### config.mk
export PLATFORM = ihp-sg13g2
export DESIGN_NAME = alu_status_handler
export DESIGN_NICKNAME = d
export VERILOG_FILES = /design/src/rtl/alu_status_pkg.sv /design/src/rtl/exc_cause_encoder.sv /design/src/rtl/alu_status_handler.sv
export SDC_FILE = /design/constraint.sdc
export NUM_CORES = 1
export LEC_CHECK = 0
export ABC_AREA = 1
export ABC_CLOCK_PERIOD_IN_PS = 1040
export BUFFER_PORTS_ARGS = -buffer_cell sg13g2_buf_2
export CORE_AREA = 20 20 118 169
export CTS_CLUSTER_DIAMETER = 200
export DETAILED_ROUTE_END_ITERATION = 10
export DIE_AREA = 0 0 138 189
export GPL_ROUTABILITY_DRIVEN = 1
export GPL_TIMING_DRIVEN = 0
export HOLD_SLACK_MARGIN = 0.02
export PLACE_DENSITY_LB_ADDON = 0.08
export SLEW_MARGIN = 20
export SYNTH_ARGS = -nofsm -noshare
export SYNTH_HDL_FRONTEND = slang
export SYNTH_SLANG_ARGS = --single-unit
### constraint.sdc
create_clock -name clk -period 1.04 [get_ports clk]
set_input_delay 0.26 -clock clk [delete_from_list [all_inputs] [get_ports clk]]
set_output_delay 0.26 -clock clk [all_outputs]
set_load 0.05 [all_outputs]
### src/rtl/alu_status_pkg.sv
// Shared definitions for the ALU status/exception stage: status bit positions,
// exception cause codes, FSM state encoding and default trap configuration.
package alu_status_pkg;

  localparam int BIT_ZERO     = 7;
  localparam int BIT_OVF      = 6;
  localparam int BIT_CARRY    = 5;
  localparam int BIT_NEG      = 4;
  localparam int BIT_INV_ADDR = 3;
  localparam int BIT_DIV0     = 2;

  // Only overflow and divide-by-zero trap out of the box; zero/negative never can.
  localparam logic [7:0] DEFAULT_EXC_MASK    = 8'b0100_0100;
  localparam int         DEFAULT_ACK_TIMEOUT = 16;

  typedef enum logic [2:0] {
    CAUSE_NONE     = 3'd0,
    CAUSE_OVF      = 3'd1,
    CAUSE_CARRY    = 3'd2,
    CAUSE_INV_ADDR = 3'd3,
    CAUSE_DIV0     = 3'd4
  } cause_t;

  typedef enum logic [1:0] {
    ST_IDLE     = 2'd0,
    ST_FLUSH    = 2'd1,
    ST_WAIT_ACK = 2'd2
  } state_t;

endpackage

### src/rtl/exc_cause_encoder.sv
// Priority encoder turning the trappable status bits of one instruction into
// a cause code: overflow > carry > invalid address > divide-by-zero.
module exc_cause_encoder
  import alu_status_pkg::*;
(
  input  logic       ovf,
  input  logic       carry,
  input  logic       inv_addr,
  input  logic       div0,
  output logic [2:0] cause,
  output logic       fault
);

  always_comb begin
    cause = CAUSE_NONE;
    if (ovf)
      cause = CAUSE_OVF;
    else if (carry)
      cause = CAUSE_CARRY;
    else if (inv_addr)
      cause = CAUSE_INV_ADDR;
    else if (div0)
      cause = CAUSE_DIV0;
  end

  assign fault = ovf | carry | inv_addr | div0;

endmodule

### src/rtl/alu_status_handler.sv
// Post-ALU stage: registers result/status, keeps the sticky status register and
// runs the fault -> flush -> wait-for-ack exception handshake with a timeout.
module alu_status_handler
  import alu_status_pkg::*;
#(
  parameter logic [7:0] EXC_MASK    = DEFAULT_EXC_MASK,
  parameter int         ACK_TIMEOUT = DEFAULT_ACK_TIMEOUT
) (
  input  logic        clk,
  input  logic        rst_n,
  input  logic        ex_valid,
  input  logic [31:0] ex_pc,
  input  logic [31:0] ALU_result,
  input  logic [7:0]  ALU_status,
  input  logic        exc_ack,
  input  logic        sr_clear,
  output logic [31:0] result_q,
  output logic [7:0]  status_q,
  output logic [7:0]  sticky_q,
  output logic        exc_req,
  output logic [2:0]  exc_cause,
  output logic [31:0] epc,
  output logic        flush,
  output logic        stall,
  output logic        ack_timeout
);

  localparam int CNT_W = (ACK_TIMEOUT > 2) ? $clog2(ACK_TIMEOUT) : 1;
  localparam logic [CNT_W-1:0] CNT_LAST = CNT_W'(ACK_TIMEOUT - 1);

  state_t           state;
  state_t           state_next;
  logic [CNT_W-1:0] wait_cnt;
  logic [7:0]       sticky_next;
  logic [2:0]       enc_cause;
  logic             enc_fault;
  logic             accept;
  logic             trap;
  logic             ack_taken;

  exc_cause_encoder u_cause_enc (
    .ovf      (ALU_status[BIT_OVF]      & EXC_MASK[BIT_OVF]),
    .carry    (ALU_status[BIT_CARRY]    & EXC_MASK[BIT_CARRY]),
    .inv_addr (ALU_status[BIT_INV_ADDR] & EXC_MASK[BIT_INV_ADDR]),
    .div0     (ALU_status[BIT_DIV0]     & EXC_MASK[BIT_DIV0]),
    .cause    (enc_cause),
    .fault    (enc_fault)
  );

  always_comb begin
    state_next  = state;
    flush       = 1'b0;
    stall       = 1'b0;
    exc_req     = 1'b0;
    ack_timeout = 1'b0;
    accept      = 1'b0;
    trap        = 1'b0;
    ack_taken   = 1'b0;

    case (state)
      ST_IDLE: begin
        accept = ex_valid;
        if (ex_valid && enc_fault) begin
          trap       = 1'b1;
          state_next = ST_FLUSH;
        end
      end
      ST_FLUSH: begin
        flush      = 1'b1;
        stall      = 1'b1;
        exc_req    = 1'b1;
        state_next = ST_WAIT_ACK;
      end
      ST_WAIT_ACK: begin
        stall   = 1'b1;
        exc_req = 1'b1;
        // An ack arriving on the final wait cycle still wins over the timeout.
        if (exc_ack) begin
          ack_taken  = 1'b1;
          state_next = ST_IDLE;
        end else if (wait_cnt == CNT_LAST) begin
          ack_timeout = 1'b1;
          state_next  = ST_IDLE;
        end
      end
      default: state_next = ST_IDLE;
    endcase

    // Software clear happens before the new status is folded in.
    sticky_next = sr_clear ? 8'h00 : sticky_q;
    if (accept)
      sticky_next = sticky_next | ALU_status;
  end

  always_ff @(posedge clk or negedge rst_n) begin
    if (!rst_n) begin
      state     <= ST_IDLE;
      wait_cnt  <= '0;
      result_q  <= '0;
      status_q  <= '0;
      sticky_q  <= '0;
      exc_cause <= CAUSE_NONE;
      epc       <= '0;
    end else begin
      state    <= state_next;
      sticky_q <= sticky_next;

      if (accept) begin
        result_q <= ALU_result;
        status_q <= ALU_status;
      end

      if (trap) begin
        epc       <= ex_pc;
        exc_cause <= enc_cause;
      end else if (ack_taken) begin
        exc_cause <= CAUSE_NONE;
      end

      if (state == ST_WAIT_ACK && state_next == ST_WAIT_ACK)
        wait_cnt <= wait_cnt + CNT_W'(1);
      else
        wait_cnt <= '0;
    end
  end

endmodule

==> Word level (Yosys, flattened, before mapping) <==
Cells that the tools add are included.
{ "classes": {"add_sub_neg": 1, "eq_ne": 4, "n_mux": 21, "bitwise": 2, "reduce_logical": 5} }
{ "ops": {"columns": ["operator", "count"], "rows": [
  ["$mux W8", 2],
  ["$mux W3", 4],
  ["$mux W1", 10],
  ["$or A8 B8 Y8", 1],
  ["$mux W2", 3],
  ["$pmux W2 S3", 1],
  ["$add A4 B1 Y4 const B", 1],
  ["$eq A2 B2 Y1 const B", 2],
  ["$eq A4 B4 Y1 const B", 1],
  ["$mux W4", 1],
  ["$eq A2 B1 Y1 const B", 1],
  ["$logic_and A1 B1 Y1", 2],
  ["$logic_not A2 Y1", 1],
  ["$reduce_bool A2 Y1", 1],
  ["$reduce_or A2 Y1", 1],
  ["$or A1 B1 Y1", 1]
]} }
{ "word_totals": {"reg_bits": 89, "input_bits": 77, "output_inout_bits": 87, "word_cells": 40} }

==> Logic depth before layout (Yosys ltp) <==
Gate-level depths: netlist of the first run.
{ "logic_depth": {"ltp_word": 7, "ltp_mapped": 7, "mapped_depth_nobuf": 5} }

==> By module <==
A second synthesis of the first run with hierarchy kept.
{ "unflattened": {"cells_unflattened": 382, "area_unflattened_um2": 6626.2} }
{ "by_module_without_submodules": {"columns": ["module", "n_inst", "cells_per_inst", "area_each_um2", "seq_area_each_um2"], "rows": [
  ["alu_status_handler", 1, 374, 6551.8, 4360.0],
  ["exc_cause_encoder", 1, 8, 74.4, 0.0]
]} }

==> Worst setup path after synthesis of the first run <==
OpenSTA, ideal clock, no wires.
{ "synth_timing": {"kind": "input to output", "from": "input exc_ack", "to": "output ack_timeout", "arrival_time_ns": 0.985, "t_required_ns": 0.780, "setup_slack_ns": -0.205, "path_stages": 3, "n_path_buf": 0, "cell_sequence": "nor3_1 inv_1 nor3_1"} }
{ "synth_between": {"elab_chain_cells": 2} }
{ "synth_lines": {"columns": ["element", "line", "source"], "rows": [
  ["start: declaration", "alu_status_handler.sv:15", "input logic exc_ack,"],
  ["$mux W1", "alu_status_handler.sv:78", "if (exc_ack) begin"],
  ["$mux W1", "alu_status_handler.sv:60", "case (state)"],
  ["end: declaration", "alu_status_handler.sv:25", "output logic ack_timeout"]
]} }
Every way passes these cells.

==> Worst setup path after layout of the first run <==
{ "layout_timing": {"from": "register wait_cnt[1]", "to": "output ack_timeout"} }
{ "layout_between": {"elab_chain_cells": 4} }
{ "layout_lines": {"columns": ["element", "line", "source"], "rows": [
  ["start: declaration", "alu_status_handler.sv:33", "logic [CNT_W-1:0] wait_cnt;"],
  ["start signal: assignment", "alu_status_handler.sv:121", "wait_cnt <= wait_cnt + CNT_W'(1);"],
  ["$eq A4 B4 Y1", "alu_status_handler.sv:81", "end else if (wait_cnt == CNT_LAST) begin"],
  ["$mux W1", "alu_status_handler.sv:81", null],
  ["$mux W1", "alu_status_handler.sv:78", null],
  ["$mux W1", "alu_status_handler.sv:60", null]
]} }
Every way passes these cells.

==> flow_summary.toml, run 1 <==
[clocking]
cts_buffers = 17
clock-sinks = 88
clk_pin_slew_worst_paths_ns = 0.03
cts_tree = "done"
insertion_delay_ns = 0.29
clock-root-buffer = "buf_8"
clockBufferDepth = 2
cts-htree-levels = 4

[floorplanning]
die_area_um2 = 26100
nWellTaps = 0
rows = 38
start_util = 0.447
core-area_um2 = 14000
die_w_um = 138
die_h_um = 189
io_pins = 164

[run_status]
violations = "fanout limit, setup timing"
status = "finished, violations left"

[drt]
remaining_drc_errors = 0
wirelength_um = 14700
routedWlPerCell_um = 26.8
drt-initial-drc-count = 105
postRouteAntennaNets = 0
firstDrtPassIters = 6
via_count = 2767
vias_per_cell = 5.04

[sta]
period_needed_ns = 1.18
final-hold-violation-count = 0
setup_viol = 47
fmax_ghz = 0.851
finalClockSkew_ns = 0.00458
hold_slack_ns = 0.136
maxSlewViolCount = 0
relSlewSlack = 0.901
fin_ws_ns = -0.135
drv_fanout = 1
finalCritPeriodShare = 1.13
worst_pin_slew_ns = 0.249
rsz0062_at_grt = "true"

[setup_path]
slowest_stage = "dfrbpq_1"
arrival_ns = 0.92
end_kind = "output pin"
path_cells = "nand2_1 -> inv_2 -> nand2_2 -> nor3_2 -> buf_8"
required_ns = 0.78
path_max_fanout = 4
max_stage_delay_ns = 0.18
worstSetupPathType = "reg -> out"
worstSetupStartpointType = "flop"

[placed_design]
place_congestion = 0.596
portBuffers = 161
postPlaceCellArea_um2 = 7940
dpl.hpwl_um = 11600
dp_cells = 491

[synthesis]
yosysSeqAreaShare = 0.689
synth_area_leaders = "dfrbpq_1 (69%), mux2_1 (9.3%), o21ai_1 (7.4%), nand2_1 (5.1%), inv_1 (4.8%)"
synth_cell_types = 17
synthCells = 302
synth_area_leader_cell = "dfrbpq_1"
syn_avg_cell_area_um2 = 20.7
yosys_warnings = 1
syn-cell-area_um2 = 6250
synthTopCellsByCount = "dfrbpq_1 (88), inv_1 (55), o21ai_1 (51)"
synth_ff_type = "dfrbpq_1"
synth_seq_cells = 88
syn-num-nets = 379
synth_top_area_share = 0.689
synth.most_common_cell = "dfrbpq_1"

[global_routing]
grt_pass1_vias = 3084
grt_use_total = 0.0791
grt_pass1_wl_um = 21900
grt_max_degree = 17
antenna_found_initial = 0
grt_overflow_total = 0

[layout]
stdcell_count = 549
n_antenna_cell = 0
nets = 613
drive_gt1_frac = 0.417
stdcell_area_um2 = 9680
syn2layout_area_growth_pct = 54.7

[power]
combPwrFrac = 0.318
vdd_drop_max_mv = 13.4
p_sw_uw = 4340
power_density_nw_per_um2 = 1500
clkPwrFrac = 0.237
p_leak_uw = 0.361
p_int_uw = 10200
p_sw_frac = 0.298
seq_power_share = 0.444

[worst_hold_path]
hold_path.class = "in -> reg"

[job]
drv_cap = 0
[cell families after synthesis]
group	after synthesis	synth area share
AO/OA/AOI/OAI	52	0.0754
XOR/XNOR	1	0.00232
buffers and inverters	71	0.0682
flip-flops	88	0.689
multiplexers	32	0.0928
other	1	0.00116
AND/OR/NAND/NOR	57	0.0708
[power by group through the flow]
stage               registers (uW)  logic (uW)  clock network (uW)
finish                        6460        4630                3460
global placement              6480        4010                   0
detailed placement            6500        4100                   0
global route                  6560        4890                3650
floorplan                     8300         872                   0
CTS                           6470        4620                3510
[final cells by class]
cell class	count	area [um^2]
Fill cell	642	4320
Sequential cell	88	4320
Timing Repair Buffer	215	2330
Multi-Input combinational cell	142	1550
Clock buffer	24	800
Buffer	16	319
Inverter	55	310
Clock inverter	8	43.5
Tie cell	1	7.26
[what timing repair did]
item                                    4_1_cts  5_1_grt
resized for setup                            75       15
pin swaps                                     6        7
cloned                                        0        0
endpoints found under the setup margin       79       81
setup buffers                                23        8
hold buffers                                  0        0
[state kept, by name (all words and copies together), names as in the netlist]
name       flops
epc           32
exc_cause      2
result_q      32
state          2
status_q       8
sticky_q       8
wait_cnt       4
[worst max-delay path, delay by kind of cell (launching register included)]
family	cells	cell delay, ns
AND/OR/NAND/NOR	3	0.28
buffers and inverters	2	0.17
flip-flops	1	0.18
[stage by stage]
step / power (uW) / setup TNS [ns] / worst slack, ns / utilization
after detailed placement: 10600 / -29.67 / -0.518 / 0.567
after global routing: 15100 / -9.81 / -0.246 / 0.691
after global placement: 10500 / -56.46 / -0.564 / 0.553
after CTS: 14600 / -3.12 / -0.160 / 0.683
after floorplan: 9180 / -0.0625 / -0.0625 / -
final: 14600 / -3.95 / -0.135 / 0.691
[cells in the final DEF (no fill, tap or decap)]
cell	instances
buf_8	14
a21oi_1	1
tielo	1
xor2_1	1
dfrbpq_1	85
o21ai_1	51
nand2_1	39
inv_4	1
inv_2	3
nor3_1	1
inv_1	59
nand3_1	3
nand3b_1	1
nor3_2	3
buf_16	27
mux2_1	32
buf_4	6
nor2b_1	1
nand2_2	5
nor2_2	1
buf_2	166
nor2_1	2
buf_1	42
dfrbpq_2	3
nand2b_1	1
[path summary, 6_finish.rpt]
path                               start           to  slack [ns]  cells past startpoint
max                          wait_cnt[1]  ack_timeout       -0.14                      5
min reg2reg                  wait_cnt[0]  wait_cnt[0]        0.26                      1
min in group asynchronous          rst_n  wait_cnt[1]        0.47                      3
max in group asynchronous          rst_n      epc[19]        0.15                      4
min                        ALU_status[4]  sticky_q[4]        0.14                      3
max reg2reg                     state[1]      epc[19]       -0.13                     10
[layer usage]
layer   GRT usage  vias to the layer above  wire, um
Metal3      0.125                       19      6560
Metal5          0                        -         0
Metal2      0.200                     1236      8000
Metal4          0                        0       166
Metal1          -                     1512         -
Power figures use the tool's default switching activity.
==> run 2: changes to the inputs <==
ABC_AREA = unset   (was 1)
CORE_AREA = 20 20 119 171   (was 20 20 118 169)
DIE_AREA = 0 0 139 191   (was 0 0 138 189)
==> run 2 against run 1 <==
Compared with the run above:
- the run still ends with fanout limit, setup timing unresolved
- first-iteration DRC count down 23%
- clock power is essentially flat
- register-to-register slack improved by 0.03 ns
- fmax fell by 3.3%
- critical path depth unchanged
- sequential power up 1%
- final cell count is 12% lower
- design area decreased by 1.5%
- critical path type unchanged
- flip-flop and latch count unchanged
- global-route usage down 0.46 points
==> flow_summary.toml, run 2 <==
[global_routing]
antenna_found_initial = 0
grt_pass1_wl_um = 20800
grt_use_total = 0.0745
grt_pass1_vias = 2787
grt_max_degree = 17
grt_overflow_total = 0

[drt]
drt-initial-drc-count = 81
vias_per_cell = 5.10
postRouteAntennaNets = 0
wirelength_um = 14500
via_count = 2459
wl_metal2_um = 8270
routedWlPerCell_um = 30.2
firstDrtPassIters = 4
remaining_drc_errors = 0
wl_metal3_um = 6150
metal4WireLength_um = 115

[sta]
final-hold-violation-count = 0
drv_fanout = 1
rsz0062_at_grt = "true"
finalClockSkew_ns = 0.00693
worst_pin_slew_ns = 0.226
relSlewSlack = 0.910
fin_ws_ns = -0.176
fmax_ghz = 0.823
maxSlewViolCount = 0
finalCritPeriodShare = 1.17
tns_ns = -0.524
period_needed_ns = 1.22
setup_viol = 7

[power]
power_density_nw_per_um2 = 1550
vdd_drop_max_mv = 41.2
p_leak_uw = 0.403
power_uw = 14800

[synthesis]
yosysSeqAreaShare = 0.673
synthCells = 223
yosys_warnings = 1
synth_cell_types = 25
synth_area_leaders = "dfrbpq_1 (67%), mux2_1 (20%), buf_16 (2.1%), buf_8 (1.8%), a21o_1 (1.4%)"
syn-cell-area_um2 = 6400
synth.most_common_cell = "dfrbpq_1"
synth_seq_cells = 88
synth_top_area_share = 0.673
synth_area_leader_cell = "dfrbpq_1"
syn_avg_cell_area_um2 = 28.7
synth_ff_type = "dfrbpq_1"
synthTopCellsByCount = "dfrbpq_1 (88), mux2_1 (72), nor2b_1 (9)"
syn-num-nets = 300

[clocking]
cts_buffers = 17
clock-root-buffer = "buf_8"
clk_pin_slew_worst_paths_ns = 0.03
clockBufferDepth = 2
cts-htree-levels = 4
cts_tree = "done"
insertion_delay_ns = 0.29
clock-sinks = 88

[placed_design]
place_congestion = 0.588
portBuffers = 162
dpl.hpwl_um = 11300
dp_cells = 409
postPlaceCellArea_um2 = 8060

[floorplanning]
nWellTaps = 0
io_pins = 164
start_util = 0.442
core-area_um2 = 14500
die_w_um = 139
die_h_um = 191
rows = 39
die_area_um2 = 26500

[setup_path]
arrival_ns = 0.96
r2r-start = "wait_cnt[1]"
rr_worst_depth = 12
worstSetupPathType = "reg -> out"
end_kind = "output pin"
path_max_fanout = 2
r2r_slack_ns = -0.10
required_ns = 0.78
worstSetupStartpointType = "flop"
reg2reg_to = "state[1]"

[layout]
n_antenna_cell = 0
layout_commonest_cell = "buf_2"
top_regs = "epc (32), result_q (32)"
syn2layout_area_growth_pct = 48.9
drive_gt1_frac = 0.454
stdcell_area_um2 = 9530
stdcell_count = 482
nets = 546
mostFrequentLayoutCells = "buf_2 (169), dfrbpq_1 (84), mux2_1 (72)"

[run_status]
status = "finished, violations left"
violations = "fanout limit, setup timing"

[worst_hold_path]
hp-start = "ALU_result[10]"
hold-path-cell-count = 2
min_delay_worst_endpoint = "result_q[10]"
hold_path.class = "in -> reg"

[job]
drv_cap = 0
-- run 2: area by class of cell --
class | instances | area, um^2
buffer | 11 | 312
clock buffer | 24 | 800
clock inverter | 8 | 43.5
fill | 669 | 4970
inverter | 6 | 34.5
multi-input combinational | 117 | 1780
sequential | 88 | 4320
tie | 1 | 7.26
timing repair buffer | 227 | 2240
-- run 2: kinds of logic after synthesis --
logic type	Yosys count	share of synthesized area
multiplexers	72	0.204
other	1	0.00113
flip-flops	88	0.673
AND/OR/NAND/NOR	31	0.0436
buffers and inverters	17	0.0493
XOR/XNOR	4	0.00907
AO/OA/AOI/OAI	10	0.0198
-- run 2: worst max-delay path by stage --
| stage | endpoint | depth (start not counted) | slack, ns | from |
|---|---|---|---|---|
| 2_1_floorplan | stall | 2 | -0.08 | state[0] |
| 3_3_place_gp | result_q[1] | 1 | -0.55 | rst_n |
| 3_5_place_dp | status_q[1] | 7 | -0.46 | ex_valid |
| 4_1_cts | ack_timeout | 4 | -0.13 | wait_cnt[0] |
| 5_1_grt | ack_timeout | 5 | -0.23 | wait_cnt[2] |
| 6_report | ack_timeout | 5 | -0.18 | wait_cnt[1] |
-- run 2: metal layers --
layer / up-vias / global-route usage / part of all wire
Metal3: 11 / 0.113 / 0.42
Metal5: - / 0 / 0
Metal4: 0 / 0 / 0.0079
Metal1: 1349 / - / -
Metal2: 1099 / 0.195 / 0.57
-- run 2: power breakdown --
group | switching (uW) | internal (uW) | total [uW]
Sequential | 381 | 6150 | 6530
Combinational | 2900 | 1900 | 4790
Clock | 1050 | 2400 | 3440
Total | 4320 | 10400 | 14800
-- run 2: stage by stage --
stage                     utilization  hold slack [ns]  worst slack (ns)
after detailed placement        0.556            0.293            -0.460
final                           0.657            0.155            -0.176
after CTS                       0.642            0.134            -0.133
after global placement          0.544            0.285            -0.548
after global routing            0.657            0.129            -0.226
after floorplan                     -            0.270           -0.0757
-- run 2: repair_timing --
action / in CTS / in global routing
hold buffers: 0 / 0
setup buffers: 36 / 8
setup endpoints to repair: 78 / 57
pin swaps: 7 / 4
gates resized for setup: 33 / 21
-- run 2: critical path, stage by stage (launching register included) --
cell and delay (ns):
dfrbpq_2 0.18, nand3_1 0.12, nor2_2 0.07, buf_1 0.08, nor2b_2 0.11, buf_8 0.10
==> run 3: changes to the inputs <==
CELL_PAD_IN_SITES_DETAIL_PLACEMENT = 1   (was unset)
CELL_PAD_IN_SITES_GLOBAL_PLACEMENT = 2   (was unset)
CORE_AREA = 20 20 134 193   (was 20 20 119 171)
DIE_AREA = 0 0 154 213   (was 0 0 139 191)
==> run 3 against run 2 <==
Compared with the run above:
- flip-flop and latch count did not move
- via count rose by 0.16%
- sequential share of layout area fell by 0.64 points
- the run still ends with fanout limit, setup timing unresolved
- fmax barely moved
- sequential power barely moved
- global-route usage fell by 0.71 points
- non-clock buffer count fell by 8
- die area rose by 24%
- first-iteration DRC count fell by 14%
==> flow_summary.toml, run 3 (synthesis results as in run 2) <==
[global_routing]
grt_max_degree = 17
antenna_found_initial = 0
grt_use_total = 0.0674
grt_pass1_wl_um = 23200
grt_pass1_vias = 2903
grt_overflow_total = 0

[floorplanning]
die_w_um = 154
die_area_um2 = 32800
nWellTaps = 0
io_pins = 164
start_util = 0.331
die_h_um = 213
rows = 45
core-area_um2 = 19400

[placed_design]
dp_cells = 408
portBuffers = 162
place_congestion = 0.582
dp_slack_ns = -0.496
dpl.hpwl_um = 12500

[setup_path]
max_stage_delay_ns = 0.18
end_kind = "output pin"
worstSetupStartpointType = "flop"
r2r-start = "wait_cnt[0]"
path_cells = "nand3_1 -> buf_1 -> nor2_2 -> nor2b_2 -> buf_8"
rr_worst_depth = 11
slowest_stage = "dfrbpq_2"
worstSetupPathType = "reg -> out"
arrival_ns = 0.96
reg2reg_to = "wait_cnt[3]"
path_max_fanout = 2
required_ns = 0.78
r2r_slack_ns = -0.07

[run_status]
violations = "fanout limit, setup timing"
status = "finished, violations left"

[sta]
maxSlewViolCount = 0
tns_ns = -0.775
relSlewSlack = 0.903
worst_pin_slew_ns = 0.243
drv_fanout = 1
finalCritPeriodShare = 1.17
fmax_ghz = 0.822
fin_ws_ns = -0.177
final-hold-violation-count = 0
setup_viol = 24
rsz0062_at_grt = "true"
period_needed_ns = 1.22
finalClockSkew_ns = 0.00258

[layout]
n_antenna_cell = 0
multi_input_area_um2 = 1780
drive_gt1_frac = 0.460
nets = 538
fillers = 1189
syn2layout_area_growth_pct = 51.1
final-seq-area_um2 = 4320
layout_commonest_cell = "buf_2"
mostFrequentLayoutCells = "buf_2 (164), dfrbpq_1 (83), mux2_1 (72)"
stdcell_count = 474
top_regs = "epc (32), result_q (32)"

[power]
p_leak_uw = 0.662
power_uw = 14900
vdd_drop_max_mv = 29.1
power_density_nw_per_um2 = 1540

[clocking]
clock-root-buffer = "buf_8"
clockBufferDepth = 2
cts_tree = "done"
clock-sinks = 88
cts_buffers = 17
clk_pin_slew_worst_paths_ns = 0.03
cts-htree-levels = 4
insertion_delay_ns = 0.30

[drt]
wl_metal3_um = 7450
postRouteAntennaNets = 0
firstDrtPassIters = 4
via_count = 2463
metal4WireLength_um = 5
remaining_drc_errors = 0
drt-initial-drc-count = 70
routedWlPerCell_um = 32.9
vias_per_cell = 5.20
wirelength_um = 15600
wl_metal2_um = 8160

[worst_hold_path]
hold_path.class = "in -> reg"
hp-start = "ALU_result[2]"
hold-path-cell-count = 2
min_delay_worst_endpoint = "result_q[2]"

[job]
drv_cap = 0
[run 3: cell count changes in the layout (fill, tap and decap cells not counted), sizes merged]
| cell | delta |
|---|---|
| buf | -8 |
[run 3: power by group]
part           switching [uW]  internal, uW
Sequential                390          6150
Clock                    1090          2400
Combinational            2920          1990
[run 3: critical path: cells and delay by family (launching register included)]
family / cells / cell delay (ns)
buffers and inverters: 2 / 0.20
AND/OR/NAND/NOR: 3 / 0.28
flip-flops: 1 / 0.18
[run 3: repair_timing]
action                     CTS  global route
gates resized for setup     46            19
pin swaps                    6             6
setup endpoints to repair   70            61
hold buffers                 0             0
setup buffers               29            14
[run 3: layer usage]
layer	global-route usage	share of wire
Metal2	0.166	0.52
Metal3	0.110	0.48
Metal4	0	0.00032
Metal5	0	0
[run 3: worst max path at each step]
stage	slack, ns	end	cells past startpoint	from
after floorplan	-0.08	stall	2	state[0]
after global placement	-0.61	result_q[9]	1	rst_n
after detailed placement	-0.50	status_q[7]	7	ex_valid
after CTS	-0.16	ack_timeout	4	wait_cnt[0]
after global routing	-0.23	ack_timeout	5	wait_cnt[0]
final	-0.18	ack_timeout	5	wait_cnt[0]
[run 3: final cells by class]
cell class                 instances  share of cell area
multi-input combinational        117               0.184
clock inverter                     8             0.00450
tie                                1            0.000750
timing repair buffer             219               0.240
inverter                           6             0.00356
clock buffer                      24              0.0827
sequential                        88               0.446
buffer                            11              0.0377
[run 3: per-stage QoR]
stage / util / hold WS (ns) / area, um^2
2_1_floorplan: - / 0.270 / 6420
3_3_place_gp: 0.408 / 0.288 / 7890
3_5_place_dp: 0.416 / 0.295 / 8060
4_1_cts: 0.489 / 0.134 / 9450
5_1_grt: 0.500 / 0.128 / 9680
6_report: 0.500 / 0.151 / 9680
